<file path="src/rtl/gpio_ctrl_if.sv">
// Wishbone classic bus bundle for gpio_ctrl.
// The master drives the cycle/strobe/address/data; the slave returns ack and read data.
interface gpio_ctrl_if;
  logic        wb_cyc;
  logic        wb_stb;
  logic        wb_we;
  logic [2:0]  wb_adr;
  logic [31:0] wb_dat_w;
  logic [3:0]  wb_sel;
  logic        wb_ack;
  logic [31:0] wb_dat_r;

  modport master (
    output wb_cyc, wb_stb, wb_we, wb_adr, wb_dat_w, wb_sel,
    input  wb_ack, wb_dat_r
  );

  modport slave (
    input  wb_cyc, wb_stb, wb_we, wb_adr, wb_dat_w, wb_sel,
    output wb_ack, wb_dat_r
  );
endinterface

</file>
<file path="src/rtl/gpio_ctrl.sv">
// GPIO peripheral: OUT/OE/IN/edge-IRQ registers behind a Wishbone classic slave.
// Optional macro GPIO_DEBOUNCE_EN inserts a per-pin debounce filter after the synchronizer.
module gpio_ctrl #(
  parameter int NUM_IO          = 20,
  parameter int DEBOUNCE_CYCLES = 16
) (
  input  logic              sys_clk,
  input  logic              sys_rst_n,
  gpio_ctrl_if.slave        wb,
  input  logic [NUM_IO-1:0] gpio_i,
  output logic [NUM_IO-1:0] gpio_o,
  output logic [NUM_IO-1:0] gpio_oe,
  output logic              irq
);

  localparam logic [2:0] ADR_OUT     = 3'd0;
  localparam logic [2:0] ADR_OE      = 3'd1;
  localparam logic [2:0] ADR_IN      = 3'd2;
  localparam logic [2:0] ADR_RISE_IE = 3'd3;
  localparam logic [2:0] ADR_FALL_IE = 3'd4;
  localparam logic [2:0] ADR_PEND    = 3'd5;

  if ((NUM_IO < 1) || (NUM_IO > 32) || (DEBOUNCE_CYCLES < 2)) begin : g_param_check
    $error("gpio_ctrl: NUM_IO must be 1..32 and DEBOUNCE_CYCLES at least 2");
  end

  logic [NUM_IO-1:0] r_out, r_oe, r_rise_ie, r_fall_ie, r_pend;
  logic [NUM_IO-1:0] r_sync1, r_sync2, r_prev;
  logic              r_ack, r_irq;
  logic [31:0]       r_dat_r;

  logic              w_req, w_wr;
  logic [31:0]       w_lane_mask, w_wdat_full, w_rdat;
  logic              w_unused_hi;
  logic [NUM_IO-1:0] w_wdat, w_mask, w_in, w_pend_set, w_pend_clr, w_out_nxt;

  function automatic logic [NUM_IO-1:0] f_merge(input logic [NUM_IO-1:0] old_v,
                                                input logic [NUM_IO-1:0] new_v,
                                                input logic [NUM_IO-1:0] mask);
    return (old_v & ~mask) | (new_v & mask);
  endfunction

  // The ack itself blocks a new request, giving the mandatory idle cycle between acks.
  assign w_req       = wb.wb_cyc & wb.wb_stb & ~r_ack;
  assign w_wr        = w_req & wb.wb_we;
  assign w_lane_mask = {{8{wb.wb_sel[3]}}, {8{wb.wb_sel[2]}}, {8{wb.wb_sel[1]}}, {8{wb.wb_sel[0]}}};
  assign w_wdat_full = wb.wb_dat_w & w_lane_mask;
  assign w_wdat      = w_wdat_full[NUM_IO-1:0];
  assign w_mask      = w_lane_mask[NUM_IO-1:0];
  assign w_unused_hi = ^{w_wdat_full, w_lane_mask};

`ifdef GPIO_DEBOUNCE_EN
  localparam int CW = $clog2(DEBOUNCE_CYCLES);

  logic [CW-1:0]     r_cnt [NUM_IO];
  logic [NUM_IO-1:0] r_deb;

  // Debounced value follows the synchronizer only after DEBOUNCE_CYCLES stable cycles.
  always_ff @(posedge sys_clk or negedge sys_rst_n) begin
    if (!sys_rst_n) begin
      r_deb <= '0;
      for (int i = 0; i < NUM_IO; i++) r_cnt[i] <= '0;
    end else begin
      for (int i = 0; i < NUM_IO; i++) begin
        if (r_sync2[i] != r_deb[i]) begin
          if (r_cnt[i] == CW'(DEBOUNCE_CYCLES - 1)) begin
            r_deb[i] <= r_sync2[i];
            r_cnt[i] <= '0;
          end else begin
            r_cnt[i] <= r_cnt[i] + CW'(1);
          end
        end else begin
          r_cnt[i] <= '0;
        end
      end
    end
  end

  assign w_in = r_deb;
`else
  assign w_in = r_sync2;
`endif

  assign w_pend_set = (w_in & ~r_prev & r_rise_ie) | (~w_in & r_prev & r_fall_ie);
  assign w_pend_clr = (w_wr && (wb.wb_adr == ADR_PEND)) ? w_wdat : '0;

  always_comb begin
    w_out_nxt = r_out;
    if (w_wr) begin
      case (wb.wb_adr)
        ADR_OUT: w_out_nxt = f_merge(r_out, w_wdat, w_mask);
        3'd6:    w_out_nxt = r_out | w_wdat;
        3'd7:    w_out_nxt = r_out & ~w_wdat;
        default: w_out_nxt = r_out;
      endcase
    end else begin
      w_out_nxt = r_out;
    end
  end

  always_comb begin
    w_rdat = 32'h0000_0000;
    case (wb.wb_adr)
      ADR_OUT:     w_rdat[NUM_IO-1:0] = r_out;
      ADR_OE:      w_rdat[NUM_IO-1:0] = r_oe;
      ADR_IN:      w_rdat[NUM_IO-1:0] = w_in;
      ADR_RISE_IE: w_rdat[NUM_IO-1:0] = r_rise_ie;
      ADR_FALL_IE: w_rdat[NUM_IO-1:0] = r_fall_ie;
      ADR_PEND:    w_rdat[NUM_IO-1:0] = r_pend;
      default:     w_rdat = 32'h0000_0000;
    endcase
  end

  // Bus response, register file, input synchronizers and interrupt state.
  always_ff @(posedge sys_clk or negedge sys_rst_n) begin
    if (!sys_rst_n) begin
      r_ack     <= 1'b0;
      r_dat_r   <= 32'h0000_0000;
      r_out     <= '0;
      r_oe      <= '0;
      r_rise_ie <= '0;
      r_fall_ie <= '0;
      r_pend    <= '0;
      r_sync1   <= '0;
      r_sync2   <= '0;
      r_prev    <= '0;
      r_irq     <= 1'b0;
    end else begin
      r_ack   <= w_req;
      r_dat_r <= (w_req && !wb.wb_we) ? w_rdat : 32'h0000_0000;
      r_out   <= w_out_nxt;
      if (w_wr && (wb.wb_adr == ADR_OE))      r_oe      <= f_merge(r_oe, w_wdat, w_mask);
      if (w_wr && (wb.wb_adr == ADR_RISE_IE)) r_rise_ie <= f_merge(r_rise_ie, w_wdat, w_mask);
      if (w_wr && (wb.wb_adr == ADR_FALL_IE)) r_fall_ie <= f_merge(r_fall_ie, w_wdat, w_mask);
      r_pend  <= (r_pend & ~w_pend_clr) | w_pend_set;
      r_sync1 <= gpio_i;
      r_sync2 <= r_sync1;
      r_prev  <= w_in;
      r_irq   <= |r_pend;
    end
  end

  assign wb.wb_ack   = r_ack;
  assign wb.wb_dat_r = r_dat_r;
  assign gpio_o      = r_out;
  assign gpio_oe     = r_oe;
  assign irq         = r_irq;

endmodule

</file>
<file path="src/flat_wrapper.sv">
// flat-port wrapper written by rule: the top's interface ports become plain ports
module gpio_ctrl_flat 
#(
  parameter int NUM_IO          = 20,
  parameter int DEBOUNCE_CYCLES = 16
)
  (sys_clk, sys_rst_n, gpio_i, gpio_o, gpio_oe, irq, wb_wb_cyc, wb_wb_stb, wb_wb_we, wb_wb_adr, wb_wb_dat_w, wb_wb_sel, wb_wb_ack, wb_wb_dat_r);
  gpio_ctrl_if wb_i ();
  input  logic sys_clk;
  input  logic sys_rst_n;
  input  logic [NUM_IO-1:0] gpio_i;
  output logic [NUM_IO-1:0] gpio_o;
  output logic [NUM_IO-1:0] gpio_oe;
  output logic irq;
  input wire logic [$bits(wb_i.wb_cyc)-1:0] wb_wb_cyc;
  input wire logic [$bits(wb_i.wb_stb)-1:0] wb_wb_stb;
  input wire logic [$bits(wb_i.wb_we)-1:0] wb_wb_we;
  input wire logic [$bits(wb_i.wb_adr)-1:0] wb_wb_adr;
  input wire logic [$bits(wb_i.wb_dat_w)-1:0] wb_wb_dat_w;
  input wire logic [$bits(wb_i.wb_sel)-1:0] wb_wb_sel;
  output wire logic [$bits(wb_i.wb_ack)-1:0] wb_wb_ack;
  output wire logic [$bits(wb_i.wb_dat_r)-1:0] wb_wb_dat_r;
  assign wb_i.wb_cyc = wb_wb_cyc;
  assign wb_i.wb_stb = wb_wb_stb;
  assign wb_i.wb_we = wb_wb_we;
  assign wb_i.wb_adr = wb_wb_adr;
  assign wb_i.wb_dat_w = wb_wb_dat_w;
  assign wb_i.wb_sel = wb_wb_sel;
  assign wb_wb_ack = wb_i.wb_ack;
  assign wb_wb_dat_r = wb_i.wb_dat_r;
  gpio_ctrl #(.NUM_IO(NUM_IO), .DEBOUNCE_CYCLES(DEBOUNCE_CYCLES)) u_core (.sys_clk(sys_clk), .sys_rst_n(sys_rst_n), .wb(wb_i), .gpio_i(gpio_i), .gpio_o(gpio_o), .gpio_oe(gpio_oe), .irq(irq));
endmodule
</file>
<file path="config.mk">
export PLATFORM = asap7
export DESIGN_NAME = gpio_ctrl_flat
export DESIGN_NICKNAME = d
export VERILOG_FILES = /design/src/rtl/gpio_ctrl_if.sv /design/src/rtl/gpio_ctrl.sv /design/src/flat_wrapper.sv
export SDC_FILE = /design/constraint.sdc
export NUM_CORES = 1
export LEC_CHECK = 0
export ABC_AREA = 1
export ABC_CLOCK_PERIOD_IN_PS = 590
export BUFFER_PORTS_ARGS = -buffer_cell BUFx2_ASAP7_75t_R
export CAP_MARGIN = 10
export CELL_PAD_IN_SITES_DETAIL_PLACEMENT = 0
export CELL_PAD_IN_SITES_GLOBAL_PLACEMENT = 1
export CORE_MARGIN = 0.75
export CORE_UTILIZATION = 45
export CORNER = WC
export DETAILED_ROUTE_END_ITERATION = 10
export PLACE_DENSITY = 0.76
export SYNTH_ARGS = -nofsm -noshare
export SYNTH_HDL_FRONTEND = slang
export SYNTH_SLANG_ARGS = --single-unit
</file>
<file path="constraint.sdc">
# times in ps, capacitances in fF
create_clock -name sys_clk -period 590 [get_ports sys_clk]
set_input_delay 0 -clock sys_clk [delete_from_list [all_inputs] [get_ports sys_clk]]
set_output_delay 0 -clock sys_clk [all_outputs]
set_load 1 [all_outputs]
</file>
==> metrics.md <==
| Metric | Value |
|---|---|
| Distinct cell type count after synthesis | 26 |
| Height of the die | 19.67 µm |
| Leading post-synthesis cells by instance count | INVx1, OAI21x1, DFFASRHQNx1, NAND2x1, NAND3x1 |
| Synthesized flop and latch total | 182 |
| Cell types with the largest area share after synthesis | DFFASRHQNx1, OAI21x1, NAND3x1, NAND2x1, INVx1 |
| Setup fix buffers added after clock tree synthesis | 0 |
| Area growth syn-to-layout | 27.31% |
| Via count of the first global-routing pass | 10171 |
| Final HPWL from detailed placement | 2269 µm |
| Residual DRC count | 0 |
| Maximum resistive drop on vdd | 0.001827 V |
| Die footprint | 387.1 µm² |
| Unrepaired setup endpoints after global routing | false |
| Portion of the post-synthesis area used by sequential elements | 46.41% |
| Fill cell count | 1827 |
| Largest net degree at the start of global routing | 81 |
| # rows | 67 |
| Most common flop cell mapped by yosys | DFFASRHQNx1 |
| Maximum capacitance violations | 0 |
| Area share of the leading cell type in the synthesized netlist | 46.41% |
| Headroom to the max-slew limit | 22.19% |
| Ant. Diodes | 0 |
| Fraction of registers with async set/reset | 100.0% |
| Multi-input gate area | 65.11 µm² |
| Number of standard cells after synthesis | 1014 |
| Sum of overflow across all layers after global routing | 0 |
| Status | finished, final reports clean |
| PwrDens | 3576 nW/µm² |
| Routed M2 length | 1314 µm |
| Smallest hold slack | 4.572 ps |
| Worst hold-check path type | in2reg |
| Count of placed standard cells in the final layout, fillers left out | 1690 |
| Per-instance average area after synthesis | 0.1466 µm² |
| Final number of max-transition violations | 0 |
| M4 Routed Length | 254 µm |
| Clock-pin slew on the worst setup and hold paths | 25 ps |
| Final Instance Area | 189.2 µm² |
| Worst skew pair latency | 129 ps |
| Effective utilization at floorplan | 45.29% |
| Total length of routed M3 wires | 1739 µm |
| Most instantiated library cell after synthesis | INVx1 |
| Critical path arrival | 570 ps |
| Number of sinks driven by the clock tree | 182 |
| Global placer's final weighted congestion | 0.5588 |
| Final-report hold violation count | 0 |
| Global-route wire length before repair | 5294 µm |
| Leakage power figure | 1765 nW |
| Starting DRT DRC Count | 193 |
| TritonCTS buffer count | 17 |
| Period utilisation layout | 80.26% |
| Count of yosys warnings during synthesis | 1 |
| Fraction of layout cells with a size suffix above 1 | 29.95% |
| Setup crit end kind | flop |
| Overall power consumption | 0.0006768 W |
| Core Region | 328.2 µm² |
| Timing-limited maximum frequency | 2112 MHz |
| Post-detailed-placement cell area | 166.2 µm² |
| Accumulated negative setup slack | 0 ps |
| Cell total after placement | 1414 |
| Worst clock skew | 8.557 ps |
| Kind of launch point of the worst setup path | flop |
| Global-route total usage across every layer | 11.04% |
| Initial DRT Pass Iterations | 4 |
| Maximum level of the CTS H-tree | 4 |
| Pin slew with the least headroom to its limit | 249.0 ps |
| Buffer depth of the longest clock path | 2 |
| Number of nets in the final layout | 1607 |
| Setup violation total in the final timing report | 0 |
| Clock tree from TritonCTS | built |
| Total standard cell area after synthesis | 148.6 µm² |
| Post-synth top area cell | DFFASRHQNx1 |
| Ports placed on the boundary | 138 |
| Wire length per cell | 2.008 µm |
| Root Buffer | BUFx4 |
| Routed via count | 10813 |
| Count of port buffers added during placement | 112 |
| Crit Path Max Fanout | 12 |
| Total routed wirelength | 3394 µm |
| Post-CTS Hold Buffers | 243 |
| Footprint of the flip-flops and latches | 68.99 µm² |
| Final critical path time including I/O delays and setup | 473.5 ps |
| Overall die width | 19.67 µm |
| WP data required | 686 ps |
| Average vias per placed instance | 6.398 |
| Critical setup path kind | reg2reg |
| Number of nets still failing antenna checks after routing | 0 |
==> placed cells by master, fill, tap and decap left out <==
| master | n |
|---|---|
| BUFx3 | 2 |
| AND4x1 | 5 |
| NAND3x1 | 102 |
| AOI21x1 | 40 |
| BUFx4 | 1 |
| BUFx6f | 6 |
| OA21x2 | 20 |
| TIELOx1 | 12 |
| NAND2x1 | 109 |
| NOR3x2 | 1 |
| INVx4 | 2 |
| INVx2 | 4 |
| TIEHIx1 | 182 |
| BUFx8 | 5 |
| AND3x2 | 1 |
| NOR2x2 | 1 |
| AO21x1 | 21 |
| DFFASRHQNx1 | 182 |
| INVx5 | 2 |
| BUFx10 | 18 |
| AND3x1 | 2 |
| BUFx5 | 3 |
| AOI22x1 | 20 |
| BUFx2 | 371 |
| NAND2x2 | 4 |
| OAI21x1 | 185 |
| INVx3 | 2 |
| AND2x2 | 23 |
| INVx1 | 203 |
| NOR2x1 | 27 |
==> power by group <==
group          switching [W]  internal [W]  leakage, nW
sequential         0.0000111      0.000244          414
combinational       0.000113     0.0000746         1250
clock               0.000105      0.000128         99.7
total               0.000229      0.000446         1760
==> final cells by class <==
| type | instances | area share (%) |
|---|---|---|
| sequential | 182 | 36.46 |
| clock inverter | 5 | 0.2311 |
| clock buffer | 27 | 2.466 |
| timing repair buffer | 379 | 15.02 |
| inverter | 208 | 4.862 |
| multi-input combinational | 561 | 34.41 |
| tap | 134 | 2.065 |
| tie | 194 | 4.484 |
==> metrics by stage <==
| step | setup WS [ps] | utilization, % |
|---|---|---|
| after detailed placement | 129.1 | 50.65 |
| after global placement | 134.3 | 50.65 |
| final | 116.5 | 57.65 |
| after global routing | 103.4 | 57.65 |
| after CTS | 123.0 | 57.63 |
| after floorplan | 244.1 | - |
==> metal layers <==
| metal | up-vias | global-route usage (%) | part of all wire, % |
|---|---|---|---|
| M7 | - | 0 | 0 |
| M4 | 93 | 2.417 | 7.5 |
| M2 | 6121 | 25.55 | 39 |
| M6 | 0 | 0 | 0 |
| M1 | 4067 | - | - |
| M5 | 0 | 2.518 | 2.5 |
| M3 | 532 | 23.30 | 51 |
==> final timing paths <==
check / endpoint / depth (start not counted) / start / slack (ps)
min reg2reg: u_core.r_sync2[3] / 1 / u_core.r_sync1[3] / 62
max in group asynchronous: u_core.r_fall_ie[16] / 6 / sys_rst_n / 470
max: u_core.r_pend[11] / 7 / u_core.wb.wb_ack / 116
min: u_core.wb.wb_dat_r[19] / 7 / wb_wb_adr[1] / 5
min in group asynchronous: u_core.r_rise_ie[4] / 6 / sys_rst_n / 39
max reg2reg: u_core.r_pend[11] / 7 / u_core.wb.wb_ack / 116
==> kinds of logic after synthesis <==
kind of cell / after synthesis / share of synthesized area, %
other: 2 / 0.05885
AND/OR/NAND/NOR: 275 / 21.58
flip-flops: 182 / 46.41
buffers and inverters: 269 / 9.720
AO/OA/AOI/OAI: 286 / 22.23
==> flip-flops by register name, summed over array words and instances (netlist names) <==
signal and flops:
u_core.gpio_o 20, u_core.gpio_oe 20, u_core.r_fall_ie 20, u_core.r_pend 20
u_core.r_prev 20, u_core.r_rise_ie 20, u_core.r_sync1 20, u_core.r_sync2 20
u_core.wb.wb_dat_r 20, u_core.irq 1, u_core.wb.wb_ack 1
==> critical path, cell delays in order, from the launching register on <==
cell and delay [ps]:
DFFASRHQNx1 108, INVx2 30, NOR3x2 61, NAND2x1 70, BUFx2 85, OAI21x1 27
BUFx2 35, OAI21x1 11
Note: power is estimated with default switching activity, not from simulation.
